This run uses the IHP SG13G2 PDK with a modified .lib file. The gates' delay, capacitance and power values were changed, so the results differ from those of the original IHP SG13G2. The other PDK files (.lef, .gds, wire RC) are unchanged.

===== src/rtl/cpu_sequencer.sv =====
// Eight-phase instruction sequencer and control decoder for the 8-bit accumulator CPU.
// Only the phase counter and the sticky halt flag are state; every strobe decodes from them.
module cpu_sequencer (
  input  logic       clk,
  input  logic       rst,
  input  logic       en,
  input  logic [2:0] opcode,
  input  logic       zero,
  output logic [2:0] phase,
  output logic       halted,
  output logic       sel,
  output logic       rd,
  output logic       wr,
  output logic       ld_ir,
  output logic       inc_pc,
  output logic       ld_pc,
  output logic       ld_ac,
  output logic       data_e,
  output logic       halt
);

  typedef enum logic [2:0] {
    INST_ADDR  = 3'd0,
    INST_FETCH = 3'd1,
    INST_LOAD  = 3'd2,
    IDLE       = 3'd3,
    OP_ADDR    = 3'd4,
    OP_FETCH   = 3'd5,
    ALU_OP     = 3'd6,
    STORE      = 3'd7
  } phase_t;

  localparam logic [2:0] OP_HLT = 3'd0;
  localparam logic [2:0] OP_SKZ = 3'd1;
  localparam logic [2:0] OP_ADD = 3'd2;
  localparam logic [2:0] OP_AND = 3'd3;
  localparam logic [2:0] OP_XOR = 3'd4;
  localparam logic [2:0] OP_LDA = 3'd5;
  localparam logic [2:0] OP_STO = 3'd6;
  localparam logic [2:0] OP_JMP = 3'd7;

  phase_t phase_reg;
  logic   halted_reg;
  logic   is_aluop;
  logic   halt_now;

  // The halting edge does not advance the phase, so a halted core sits at OP_ADDR.
  always_ff @(posedge clk) begin
    if (rst) begin
      phase_reg  <= INST_ADDR;
      halted_reg <= 1'b0;
    end else if (en && !halted_reg) begin
      if (phase_reg == OP_ADDR && opcode == OP_HLT) begin
        halted_reg <= 1'b1;
      end else begin
        phase_reg <= phase_t'(phase_reg + 3'd1);
      end
    end
  end

  assign is_aluop = (opcode == OP_ADD) || (opcode == OP_AND) ||
                    (opcode == OP_XOR) || (opcode == OP_LDA);
  assign halt_now = halted_reg || (phase_reg == OP_ADDR && opcode == OP_HLT);

  always_comb begin
    sel    = 1'b0;
    rd     = 1'b0;
    wr     = 1'b0;
    ld_ir  = 1'b0;
    inc_pc = 1'b0;
    ld_pc  = 1'b0;
    ld_ac  = 1'b0;
    data_e = 1'b0;
    halt   = 1'b0;
    if (halt_now) begin
      halt = 1'b1;
    end else begin
      case (phase_reg)
        INST_ADDR: begin
          sel = 1'b1;
        end
        INST_FETCH: begin
          sel = 1'b1;
          rd  = 1'b1;
        end
        INST_LOAD, IDLE: begin
          sel   = 1'b1;
          rd    = 1'b1;
          ld_ir = 1'b1;
        end
        OP_ADDR: begin
          inc_pc = 1'b1;
        end
        OP_FETCH: begin
          rd = is_aluop;
        end
        ALU_OP: begin
          rd     = is_aluop;
          inc_pc = (opcode == OP_SKZ) && zero;
          ld_pc  = (opcode == OP_JMP);
          data_e = (opcode == OP_STO);
        end
        STORE: begin
          rd     = is_aluop;
          ld_ac  = is_aluop;
          ld_pc  = (opcode == OP_JMP);
          data_e = (opcode == OP_STO);
          wr     = (opcode == OP_STO);
        end
        default: begin
          sel = 1'b1;
        end
      endcase
    end
  end

  assign phase  = phase_reg;
  assign halted = halted_reg;

endmodule


===== config.mk =====
export PLATFORM = ihp-sg13g2
export DESIGN_NAME = cpu_sequencer
export DESIGN_NICKNAME = d
export VERILOG_FILES = /design/src/rtl/cpu_sequencer.sv
export SDC_FILE = /design/constraint.sdc
export NUM_CORES = 1
export LEC_CHECK = 0
export BUFFER_PORTS_ARGS = -buffer_cell sg13g2_buf_2
export CAP_MARGIN = 10
export CORE_AREA = 18 18 81 84
export CTS_CLUSTER_DIAMETER = 100
export DETAILED_ROUTE_END_ITERATION = 10
export DIE_AREA = 0 0 99 102
export GPL_ROUTABILITY_DRIVEN = 0
export HOLD_SLACK_MARGIN = 0.02
export LIB_FILES = /design/modified/sg13g2_stdcell_typ_1p20V_25C.lib
export SLEW_MARGIN = 30
export SYNTH_ARGS = -nofsm -noshare
export SYNTH_HDL_FRONTEND = slang
export SYNTH_SLANG_ARGS = --single-unit

===== constraint.sdc =====
create_clock -name clk -period 1.2 [get_ports clk]
set_clock_uncertainty 0.1 [all_clocks]
set_input_delay 0.18 -clock clk [delete_from_list [all_inputs] [get_ports clk]]
set_output_delay 0.18 -clock clk [all_outputs]
set_load 0.02 [all_outputs]

===== ihp-sg13g2_excerpts/config.mk =====
# Excerpt of ihp-sg13g2/config.mk
# A value set with ?= is a default, which the design's own settings replace.
export DONT_USE_CELLS += \
sg13g2_lgcp_1 \
sg13g2_sighold \
sg13g2_slgcp_1 \
sg13g2_dfrbp_2
export IO_PLACER_V ?= Metal2
export IO_PLACER_H ?= Metal3
export CORE_MARGIN ?= 17.5
export PLACE_DENSITY ?= 0.65
export MIN_ROUTING_LAYER    ?= Metal2
export MAX_ROUTING_LAYER    ?= Metal5

===== ihp-sg13g2_excerpts/tech.lef =====
# Excerpt of ihp-sg13g2/lef/sg13g2_tech.lef
LAYER Metal1
  TYPE ROUTING ;
  DIRECTION HORIZONTAL ;
  PITCH 0.42 ;
  WIDTH 0.16 ;
END Metal1
LAYER Metal2
  TYPE ROUTING ;
  DIRECTION VERTICAL ;
  PITCH 0.48 ;
  WIDTH 0.20 ;
END Metal2
LAYER Metal3
  TYPE ROUTING ;
  DIRECTION HORIZONTAL ;
  PITCH 0.42 ;
  WIDTH 0.20 ;
END Metal3
LAYER Metal4
  TYPE ROUTING ;
  DIRECTION VERTICAL ;
  PITCH 0.48 ;
  WIDTH 0.20 ;
END Metal4
LAYER Metal5
  TYPE ROUTING ;
  DIRECTION HORIZONTAL ;
  PITCH 0.42 ;
  WIDTH 0.20 ;
END Metal5
# Excerpt of ihp-sg13g2/lef/sg13g2_stdcell.lef
SITE CoreSite
  CLASS CORE ;
  SIZE 0.48 BY 3.78 ;
END CoreSite

===== ihp-sg13g2_excerpts/setRC.tcl =====
# Excerpt of ihp-sg13g2/setRC.tcl
# Resistance in kohm and capacitance in pF, per um of wire. Final timing uses extracted values instead.
set_layer_rc -layer Metal2 -resistance 2.53519E-03 -capacitance 1.69121E-04
set_layer_rc -layer Metal3 -resistance 1.54329E-03 -capacitance 1.82832E-04
set_layer_rc -layer Metal4 -resistance 6.31424E-04 -capacitance 1.66454E-04
set_layer_rc -layer Metal5 -resistance 6.84051E-04 -capacitance 8.57431E-05
set_wire_rc -signal -resistance 2.07259E-03 -capacitance 1.73072E-04
set_wire_rc -clock -resistance 2.48603E-03 -capacitance 1.44812E-04

===== ihp-sg13g2_excerpts/modified/cells.lib =====
/* modified .lib (not the original values) */
/* An excerpt, not the whole library; the values are the modified ones that the flow read. Cells:
   for some kinds of gate, the type with the most total area after synthesis. Some cells of the
   worst setup path after synthesis are included. Some of that path's arcs have their delay table,
   with only the index points near the path's slews and loads. The other tables are samples, cut to
   their first index points. Other cells, attributes and tables are omitted. */
/* /design/modified/sg13g2_stdcell_typ_1p20V_25C.lib (modified) */
library (sg13g2_stdcell_typ_1p20V_25C) {
  delay_model : table_lookup;
  capacitive_load_unit (1,pf);
  leakage_power_unit : "1pW";
  time_unit : "1ns";
  voltage_unit : "1V";
  nom_voltage : 1.2;
  power_lut_template (POWER_7x7ds1) {
    variable_1 : input_transition_time;
    variable_2 : total_output_net_capacitance;
  }
  lu_table_template (TIMING_DELAY_7x7ds1) {
    variable_1 : input_net_transition;
    variable_2 : total_output_net_capacitance;
  }
  power_lut_template (passive_POWER_7x1ds1) {
    variable_1 : input_transition_time;
  }
  cell (sg13g2_a21oi_1) {
    area : 9.072;
    cell_leakage_power : 132.793;
    pin (Y) {
      direction : "output";
      function : "!((A1*A2)+B1)";
      timing () {
        related_pin : "A1";
        timing_sense : negative_unate;
        timing_type : combinational;
        cell_rise (TIMING_DELAY_7x7ds1) {
          index_1 ("0.0186, 0.0966");
          index_2 ("0.001, 0.0234, 0.039");
          values ( \
            "0.0745872, 0.284138, 0.42729", \
            "0.11551, 0.335748, 0.479574" \
          );
        }
      }
      internal_power () {
        related_pin : "B1";
        rise_power (POWER_7x7ds1) {
          index_1 ("0.0186, 0.0966, 0.174");
          index_2 ("0.001, 0.0234");
          values ( \
            "0.00216068, 0.00259179", \
            "0.00210341, 0.00235201", \
            "0.00225179, 0.00227825" \
          );
        }
      }
    }
    pin (A1) {
      direction : "input";
      capacitance : 0.00274267;
      rise_capacitance : 0.00271719;
      fall_capacitance : 0.00276815;
    }
    pin (A2) {
      direction : "input";
      capacitance : 0.00277504;
      rise_capacitance : 0.0028172;
      fall_capacitance : 0.00273288;
    }
    pin (B1) {
      direction : "input";
      capacitance : 0.00261924;
      rise_capacitance : 0.00268341;
      fall_capacitance : 0.00255509;
    }
  }
  cell (sg13g2_and4_1) {
    area : 14.5152;
    cell_leakage_power : 186.848;
    pin (X) {
      direction : "output";
      function : "(A*B*C*D)";
      timing () {
        related_pin : "A";
        timing_sense : positive_unate;
        timing_type : combinational;
        cell_rise (TIMING_DELAY_7x7ds1) {
          index_1 ("0.0186, 0.0966, 0.174");
          index_2 ("0.001, 0.0234, 0.039");
          values ( \
            "0.183191, 0.316607, 0.389971", \
            "0.231615, 0.366135, 0.439369", \
            "0.271164, 0.407161, 0.480883" \
          );
        }
      }
    }
    pin (A) {
      direction : "input";
      capacitance : 0.00191951;
      rise_capacitance : 0.00190868;
      fall_capacitance : 0.00193034;
    }
    pin (B) {
      direction : "input";
      capacitance : 0.00202159;
      rise_capacitance : 0.00204951;
      fall_capacitance : 0.00199366;
    }
    pin (C) {
      direction : "input";
      capacitance : 0.00201786;
      rise_capacitance : 0.00205333;
      fall_capacitance : 0.0019824;
    }
    pin (D) {
      direction : "input";
      capacitance : 0.00202431;
      rise_capacitance : 0.00206742;
      fall_capacitance : 0.0019812;
    }
  }
  cell (sg13g2_buf_16) {
    area : 45.36;
    cell_leakage_power : 1052.9;
    pin (X) {
      direction : "output";
      function : "A";
      timing () {
        related_pin : "A";
        timing_sense : positive_unate;
        timing_type : combinational;
        cell_rise (TIMING_DELAY_7x7ds1) {
          index_1 ("0.0186, 0.0966");
          index_2 ("0.001, 0.3744, 0.624");
          values ( \
            "0.057089, 0.132541, 0.177483", \
            "0.0954822, 0.172152, 0.216999" \
          );
        }
      }
      internal_power () {
        related_pin : "A";
        rise_power (POWER_7x7ds1) {
          index_1 ("0.0186, 0.0966");
          index_2 ("0.001, 0.3744");
          values ( \
            "0.0717825, 0.0798821", \
            "0.0706538, 0.0762756" \
          );
        }
      }
    }
    pin (A) {
      direction : "input";
      capacitance : 0.0136399;
      rise_capacitance : 0.0138686;
      fall_capacitance : 0.0134112;
    }
  }
  cell (sg13g2_dfrbpq_1) {
    area : 48.9888;
    cell_leakage_power : 694.302;
    pin (Q) {
      direction : "output";
      function : "IQ";
      timing () {
        related_pin : "CLK";
        timing_sense : non_unate;
        timing_type : rising_edge;
        cell_rise (TIMING_DELAY_7x7ds1) {
          index_1 ("0.0186, 0.0966");
          index_2 ("0.039, 0.0648, 0.108");
          values ( \
            "0.407903, 0.518583, 0.702677", \
            "0.466826, 0.576955, 0.761171" \
          );
        }
      }
    }
    pin (CLK) {
      direction : "input";
      capacitance : 0.00240962;
      rise_capacitance : 0.00258333;
      fall_capacitance : 0.00220696;
      internal_power () {
        rise_power (passive_POWER_7x1ds1) {
          index_1 ("0.0186, 0.0966, 0.174");
          values ( \
            "0.00762229, 0.00735574, 0.00737396" \
          );
        }
      }
    }
    pin (D) {
      direction : "input";
      capacitance : 0.00123507;
      rise_capacitance : 0.00122629;
      fall_capacitance : 0.00124386;
    }
    pin (RESET_B) {
      direction : "input";
      capacitance : 0.00442539;
      rise_capacitance : 0.00443403;
      fall_capacitance : 0.00441819;
    }
    ff (IQ,IQN) {
      clear : "RESET_B'";
      clocked_on : "CLK";
      next_state : "D";
    }
  }
  cell (sg13g2_inv_1) {
    area : 5.4432;
    cell_leakage_power : 83.7943;
    pin (Y) {
      direction : "output";
      function : "!(A)";
      timing () {
        related_pin : "A";
        timing_sense : negative_unate;
        timing_type : combinational;
        cell_rise (TIMING_DELAY_7x7ds1) {
          index_1 ("0.0186, 0.0966, 0.174");
          index_2 ("0.001, 0.0234, 0.039");
          values ( \
            "0.0345487, 0.142627, 0.21527", \
            "0.0669201, 0.213997, 0.289535", \
            "0.0830916, 0.27053, 0.354878" \
          );
        }
      }
    }
    pin (A) {
      direction : "input";
      capacitance : 0.00235131;
      rise_capacitance : 0.00239374;
      fall_capacitance : 0.00230888;
    }
  }
  cell (sg13g2_nand2_1) {
    area : 7.2576;
    cell_leakage_power : 80.4331;
    pin (Y) {
      direction : "output";
      function : "!(A*B)";
    }
    pin (A) {
      direction : "input";
      capacitance : 0.00288593;
      rise_capacitance : 0.00292764;
      fall_capacitance : 0.00284422;
    }
    pin (B) {
      direction : "input";
      capacitance : 0.00297812;
      rise_capacitance : 0.00309603;
      fall_capacitance : 0.0028602;
    }
  }
  cell (sg13g2_nand3_1) {
    area : 9.072;
    pin (Y) {
      direction : "output";
      function : "!(A*B*C)";
      timing () {
        related_pin : "C";
        timing_sense : negative_unate;
        timing_type : combinational;
        cell_fall (TIMING_DELAY_7x7ds1) {
          index_1 ("0.0186, 0.0966");
          index_2 ("0.001, 0.0234");
          values ( \
            "0.110302, 0.37155", \
            "0.159983, 0.431863" \
          );
        }
      }
    }
    pin (A) {
      direction : "input";
      capacitance : 0.00287977;
      rise_capacitance : 0.00291574;
      fall_capacitance : 0.0028438;
    }
    pin (B) {
      direction : "input";
      capacitance : 0.00300949;
      rise_capacitance : 0.00311491;
      fall_capacitance : 0.00290407;
    }
    pin (C) {
      direction : "input";
      capacitance : 0.00297917;
      rise_capacitance : 0.00310025;
      fall_capacitance : 0.00285809;
    }
  }
  cell (sg13g2_nor2_1) {
    area : 7.2576;
    cell_leakage_power : 85.4112;
    pin (Y) {
      direction : "output";
      function : "!(A+B)";
    }
    pin (A) {
      direction : "input";
      capacitance : 0.00319271;
      rise_capacitance : 0.00316279;
      fall_capacitance : 0.00322264;
    }
    pin (B) {
      direction : "input";
      capacitance : 0.00306501;
      rise_capacitance : 0.00314241;
      fall_capacitance : 0.00298761;
    }
  }
  cell (sg13g2_nor2b_2) {
    area : 12.7008;
    pin (Y) {
      direction : "output";
      function : "!(A+!B_N)";
      timing () {
        related_pin : "B_N";
        timing_sense : positive_unate;
        timing_type : combinational;
        cell_rise (TIMING_DELAY_7x7ds1) {
          index_1 ("0.174, 0.3294");
          index_2 ("0.001, 0.0468");
          values ( \
            "0.187216, 0.367179", \
            "0.236143, 0.418217" \
          );
        }
      }
    }
    pin (A) {
      direction : "input";
      capacitance : 0.00595523;
      rise_capacitance : 0.00611938;
      fall_capacitance : 0.0057911;
    }
    pin (B_N) {
      direction : "input";
      capacitance : 0.00281449;
      rise_capacitance : 0.00286127;
      fall_capacitance : 0.00276772;
    }
  }
  cell (sg13g2_nor4_1) {
    area : 10.8864;
    pin (Y) {
      direction : "output";
      function : "!(A+B+C+D)";
      timing () {
        related_pin : "D";
        timing_sense : negative_unate;
        timing_type : combinational;
        cell_rise (TIMING_DELAY_7x7ds1) {
          index_1 ("0.0966, 0.174, 0.3294");
          index_2 ("0.001, 0.0234");
          values ( \
            "0.126377, 0.483331", \
            "0.151453, 0.519106", \
            "0.187742, 0.595233" \
          );
        }
      }
    }
    pin (A) {
      direction : "input";
      capacitance : 0.00313609;
      rise_capacitance : 0.00310002;
      fall_capacitance : 0.00317214;
    }
    pin (B) {
      direction : "input";
      capacitance : 0.00315315;
      rise_capacitance : 0.00314356;
      fall_capacitance : 0.00316273;
    }
    pin (C) {
      direction : "input";
      capacitance : 0.00312095;
      rise_capacitance : 0.00313548;
      fall_capacitance : 0.0031064;
    }
    pin (D) {
      direction : "input";
      capacitance : 0.00297422;
      rise_capacitance : 0.00307068;
      fall_capacitance : 0.00287777;
    }
  }
  cell (sg13g2_o21ai_1) {
    area : 9.072;
    cell_leakage_power : 129.173;
    pin (Y) {
      direction : "output";
      function : "!((A1+A2)*B1)";
      timing () {
        related_pin : "A1";
        timing_sense : negative_unate;
        timing_type : combinational;
        cell_rise (TIMING_DELAY_7x7ds1) {
          index_1 ("0.0186, 0.0966");
          index_2 ("0.001, 0.0234");
          values ( \
            "0.0768677, 0.257171", \
            "0.109651, 0.294437" \
          );
        }
      }
    }
    pin (A1) {
      direction : "input";
      capacitance : 0.0030344;
      rise_capacitance : 0.00311776;
      fall_capacitance : 0.00295103;
    }
    pin (A2) {
      direction : "input";
      capacitance : 0.00300654;
      rise_capacitance : 0.00317479;
      fall_capacitance : 0.00283829;
    }
    pin (B1) {
      direction : "input";
      capacitance : 0.00288867;
      rise_capacitance : 0.00296966;
      fall_capacitance : 0.00280768;
    }
  }
  cell (sg13g2_or3_1) {
    area : 12.7008;
    cell_leakage_power : 90.223;
    pin (X) {
      direction : "output";
      function : "(A+B+C)";
      timing () {
        related_pin : "A";
        timing_sense : positive_unate;
        timing_type : combinational;
        cell_rise (TIMING_DELAY_7x7ds1) {
          index_1 ("0.0186, 0.0966, 0.174");
          index_2 ("0.001, 0.0234, 0.039");
          values ( \
            "0.0806955, 0.165246, 0.219884", \
            "0.131802, 0.216846, 0.271434", \
            "0.166549, 0.252958, 0.307497" \
          );
        }
      }
    }
    pin (A) {
      direction : "input";
      capacitance : 0.00267206;
      rise_capacitance : 0.00268295;
      fall_capacitance : 0.00266117;
    }
    pin (B) {
      direction : "input";
      capacitance : 0.00260346;
      rise_capacitance : 0.00264131;
      fall_capacitance : 0.00256561;
    }
    pin (C) {
      direction : "input";
      capacitance : 0.00247517;
      rise_capacitance : 0.00257437;
      fall_capacitance : 0.00237598;
    }
  }
  cell (sg13g2_tiehi) {
    area : 7.2576;
    cell_leakage_power : 63.292;
    pin (L_HI) {
      direction : "output";
      function : "1";
    }
  }
  cell (sg13g2_xor2_1) {
    area : 14.5152;
    cell_leakage_power : 206.995;
    pin (X) {
      direction : "output";
      function : "(A^B)";
      timing () {
        related_pin : "A";
        timing_sense : non_unate;
        timing_type : combinational;
        cell_rise (TIMING_DELAY_7x7ds1) {
          index_1 ("0.0186, 0.0966, 0.174");
          index_2 ("0.001, 0.0234, 0.039");
          values ( \
            "0.0769313, 0.249774, 0.368153", \
            "0.114415, 0.293135, 0.411899", \
            "0.137354, 0.329635, 0.449394" \
          );
        }
      }
    }
    pin (A) {
      direction : "input";
      capacitance : 0.00597508;
      rise_capacitance : 0.0060462;
      fall_capacitance : 0.00590396;
    }
    pin (B) {
      direction : "input";
      capacitance : 0.00534103;
      rise_capacitance : 0.00542544;
      fall_capacitance : 0.00525663;
    }
  }
}

(results with the modified .lib)
Yosys cells after proc, flatten, opt, wreduce, memory -nomap -nowiden. Index checks and enable logic that the tools add are counted.

Bits in registers: 4. Bits of input ports: 7. Output and inout port bits: 13. Word-level logic and storage cells: 52.

Add/subtract/negate cells: 1. Equal/unequal tests: 14. Mux-type cells: 17. Bitwise gates (word level): 1. Reduce and logical (&&, ||, !) cells: 17.

Operators by type and width (count): 3-bit == test, second input constant (8); 1-bit two-way mux (15); 3-bit by 2-bit == test with 1-bit output, second input constant (4); 3-bit by 1-bit == test with 1-bit output, second input constant (2); 3-bit logical NOT (2); 3-bit OR reduction (2); 1-bit logical OR (4); 1-bit case mux with 2 select lines (2); 2-bit AND reduction (2); 2-bit OR reduction (2); 4-bit OR reduction (1); 3-bit by 1-bit adder with 3-bit output, second input constant (1); 1-bit logical AND (3); 1-bit logical NOT (1); 1-bit NOT (1).

Depth between registers and ports, before layout.
Depth after elaboration: 6. Gate-level depth with buffers: 4. Depth with buffers taken out: 3.

Worst setup path after synthesis. Ideal clock, no wire load.

Path type: reg2out. Start: reg phase_reg[2] (netlist: phase[2]). End: out wr. Arrival time: 1.319 ns. Required time: 0.920 ns. Path slack: -0.399 ns. Cell stages (with the launch flop): 4. Path buffers: 0. Cells stage by stage: dfrbpq_1 -> nor2b_2 -> nand3_1 -> nor4_1.

Longest elaborated chain between the ends: 4. Elaborated cells between the ends (all ways): 6. Those cells by class: 2 x eq/ne; 2 x mux; 2 x reduce/logical.

RTL lines: start: declaration (line 42) `phase_t phase_reg;`; start signal: assignment (line 56) `phase_reg <= phase_t'(phase_reg + 3'd1);`; 3-bit == test (line 63) `assign halt_now = halted_reg || (phase_reg == OP_ADDR && opcode == OP_HLT);`; 1-bit logical AND (line 63); 1-bit logical OR (line 63); 1-bit two-way mux * (line 75) `if (halt_now) begin`; end: declaration (line 13) `output logic wr,`.

Mark *: on every way between the ends. The rest lies on a longest branch, timed or not.

Worst setup path after layout. Ends and elaborated chain as after synthesis.

The excerpt's cells in the synthesized netlist.
Cells by type: dfrbpq_1 (count 4, area 196.0 um^2); buf_16 (count 1, area 45.4 um^2); a21oi_1 (count 4, area 36.3 um^2); o21ai_1 (count 4, area 36.3 um^2); and4_1 (count 2, area 29.0 um^2); nor2_1 (count 4, area 29.0 um^2); inv_1 (count 5, area 27.2 um^2); nand2_1 (count 3, area 21.8 um^2); nand3_1 (count 2, area 18.1 um^2); xor2_1 (count 1, area 14.5 um^2); nor2b_2 (count 1, area 12.7 um^2); or3_1 (count 1, area 12.7 um^2); nor4_1 (count 1, area 10.9 um^2); tiehi (count 1, area 7.3 um^2); types not in the excerpt (12) (count 13, area 161.5 um^2); all cells (count 47, area 658.6 um^2).

Cell delays on the worst setup path before layout. Ideal clock, no wire load.

Path type: reg2out. Clock arrival at the launching flip-flop: 0.0000 ns.

Arc by arc: dfrbpq_1 (timing arc CLK -> Q, transitions rise -> rise, input transition 0.0000 ns, fanout 8, load 0.0391 pF, arc delay 0.3944 ns); nor2b_2 (timing arc B_N -> Y, transitions rise -> rise, input transition 0.2558 ns, fanout 4, load 0.0119 pF, arc delay 0.2559 ns); nand3_1 (timing arc C -> Y, transitions rise -> fall, input transition 0.0937 ns, fanout 2, load 0.0058 pF, arc delay 0.2168 ns); nor4_1 (timing arc D -> Y, transitions fall -> rise, input transition 0.1477 ns, fanout 1, load 0.0200 pF, arc delay 0.4517 ns).

Arrival time: 1.3188 ns. Required time: 0.9200 ns. Path slack: -0.3988 ns.

(results with the modified .lib)
==> out/metrics.cfg <==
[pwr]
power_leakage_nw = 195
p_sw_share_pct = 26.5
pwr-share-clk_pct = 27.4
total_power_w = 0.000301
powerDensity_mw_per_mm2 = 257
ir_worst_vdd_mv = 2.11
seqPwrFrac_pct = 44.4
p_comb_share_pct = 28.2
power.internal_w = 0.000221
switching_power_w = 0.0000798

[routing]
routed_wire_length_per_instance_um = 20.2
drt-pass1-iter-count = 4
drc = 0
routed-wl-metal3_um = 703
drtIter0Drc = 46
final_antenna_net_count = 0
vias = 458
wl_metal2_um = 1160
wl_metal4_um = 52
via_per_inst = 4.82
wirelength_um = 1920
top_layer = Metal4

[setup_path]
worstPathMaxFanout = 3
arrival_ps = 1140
r2r_start = halted$_SDFFE_PP0P_
worstSetupEndpointType = primary output
critPathRequiredTime_ps = 920
critPathKind = flop to primary output
start_kind = flop
rr_worst_depth = 5
timing.rr.end = phase[0]$_SDFFE_PP0P_
regToRegSetupSlack_ps = -60

[clock_network]
clkTransAtPathRegs_ps = 30
htree_levels = 1
cts-root-buf = buf_2
clk_latency_ps = 140
clkSinkCount = 4
hold_buffers = 0
cts_tree = done
cts_buffers = 3
cts_buffer_depth = 2

[die]
die_width_um = 99
die_h_um = 102
initial_core_util_pct = 16.4
taps = 0
die_area_mm2 = 0.0101
core_mm2 = 0.00401
io_pins = 20
fp-row-count = 17

[placed_design]
place_inst = 89
io_buffers = 19
place_hpwl_um = 1560
place_ws_ps = -114
placed_area_um2 = 976

[layout]
stdcell_area_mm2 = 0.00117
final_common_cell = buf_2
fillers = 295
area_growth_pct = 78.0
largest_reg_flops = 3
diodes = 0
fin_nets = 104
final_cell_mix = buf_2 (27), buf_1 (14), buf_8 (6)
stdcell_count = 95
final_layout_size_suffix_gt1_share_pct = 57.9

[outcome]
violations = negative setup slack
status = complete, but fails checks

[min_path]
worstHoldPathType = primary input to flop
min_from = rst
holdPathStages = 2
hold_end = phase[2]$_SDFFE_PP0P_

[timing]
drv_fanout = 0
worstMarginPinSlew_ps = 208
rsz0062_at_grt = yes
fin_crit_ps = 1420
slew_headroom_pct = 91.7
hold_viol_final = 0
drv_slew = 0
finalCritPeriodShare_pct = 118
setup_tns_ps = -1270
fin_ws_ps = -217
setup_viol = 11
max_freq_mhz = 706

[logic_synthesis]
ys_ff_latch = 4
synthesis.instances = 47
synth_cell_types = 26
synthesis.area_um2 = 659
ys_seq_area_share_pct = 29.8
ys_warn_count = 1
synthesis.area_per_instance_um2 = 14.0

[grt]
grt_overflow_total = 0
grt_pass1_vias = 504
antenna_found_initial = 0
grt_pass1_wl_um = 3020
grt_util_all_layers_pct = 2.72
grt_max_degree = 8

[run]
cap_violations = 0

-- cell usage after synthesis --
| library cell | count | area (um^2) |
|---|---|---|
| nor2b_1 | 1 | 9.07 |
| inv_1 | 5 | 27.2 |
| buf_16 | 1 | 45.4 |
| and4_1 | 2 | 29.0 |
| or2_1 | 1 | 9.07 |
| a21o_1 | 1 | 12.7 |
| nand2b_1 | 1 | 9.07 |
| nor3_1 | 2 | 18.1 |
| nor4_1 | 1 | 10.9 |
| nand2_1 | 3 | 21.8 |
| and3_1 | 1 | 12.7 |
| nand4_1 | 1 | 10.9 |
| nor2_2 | 1 | 10.9 |
| nor2b_2 | 1 | 12.7 |
| a21oi_1 | 4 | 36.3 |
| tiehi | 1 | 7.26 |
| nor4_2 | 1 | 21.8 |
| dfrbpq_1 | 4 | 196 |
| nor2_1 | 4 | 29.0 |
| nand2b_2 | 1 | 14.5 |
| nand3_1 | 2 | 18.1 |
| or3_1 | 1 | 12.7 |
| o21ai_1 | 4 | 36.3 |
| buf_8 | 1 | 23.6 |
| xor2_1 | 1 | 14.5 |
| and2_1 | 1 | 9.07 |
-- worst max-delay path: stages, from the launching register on --
cell and delay (ps):
dfrbpq_2 290, nor2b_2 150, nand3_1 150, buf_1 110, nor4_2 150, buf_2 140
-- kinds of logic (layout without fill, tap and decap cells) --
group,after synthesis,count (layout),synth area share (%)
compound gates,9,9,12.9
buf+inv,7,52,14.6
flops,4,4,29.8
other cells,1,4,1.10
simple gates,25,25,39.4
xor+xnor,1,1,2.20
-- cell type report --
| type | instances | area [um^2] | share of cell area (%) |
|---|---|---|---|
| Tie cell | 4 | 29.0 | 2.48 |
| Inverter | 5 | 34.5 | 2.94 |
| Timing Repair Buffer | 44 | 461 | 39.3 |
| Multi-Input combinational cell | 35 | 417 | 35.6 |
| Clock buffer | 3 | 27.2 | 2.32 |
| Sequential cell | 4 | 203 | 17.3 |
-- layer usage --
metal   vias up  GRT usage (%)
Metal1      254              -
Metal2      198           7.80
Metal3        6           3.53
Metal4        0              0
Metal5        -              0
-- stage by stage --
step | hold slack, ps | util [%]
2_1_floorplan | 164 | -
3_3_place_gp | 288 | 24.3
3_5_place_dp | 288 | 24.3
4_1_cts | 138 | 27.5
5_1_grt | 155 | 29.2
6_report | 154 | 29.2
-- how the worst max path moves through the flow --
stage                     startpoint    end  slack [ps]  depth (start not counted)
5_1_grt        phase[2]$_SDFFE_PP0P_     wr        -320                          5
3_3_place_gp   phase[2]$_SDFFE_PP0P_  ld_pc         -90                          5
6_report       phase[2]$_SDFFE_PP0P_     wr        -220                          5
2_1_floorplan  phase[2]$_SDFFE_PP0P_     wr        -260                          3
3_5_place_dp   phase[2]$_SDFFE_PP0P_  ld_pc        -110                          5
4_1_cts        phase[2]$_SDFFE_PP0P_     wr        -230                          5
-- power groups by stage --
stage / combinational (W) / sequential [W] / clock [W]
3_3_place_gp: 0.0000670 / 0.000135 / 0
6_report: 0.0000849 / 0.000134 / 0.0000825
4_1_cts: 0.0000824 / 0.000134 / 0.0000831
5_1_grt: 0.0000939 / 0.000134 / 0.0000939
2_1_floorplan: 0.0000373 / 0.000139 / 0
3_5_place_dp: 0.0000685 / 0.000135 / 0
-- repair_timing --
action | in CTS | in global routing
gates resized for setup | 15 | 12
setup buffers | 3 | 3
pin swaps | 7 | 6
endpoints found under the setup margin | 12 | 12
Note: power is estimated with default switching activity, not from simulation.
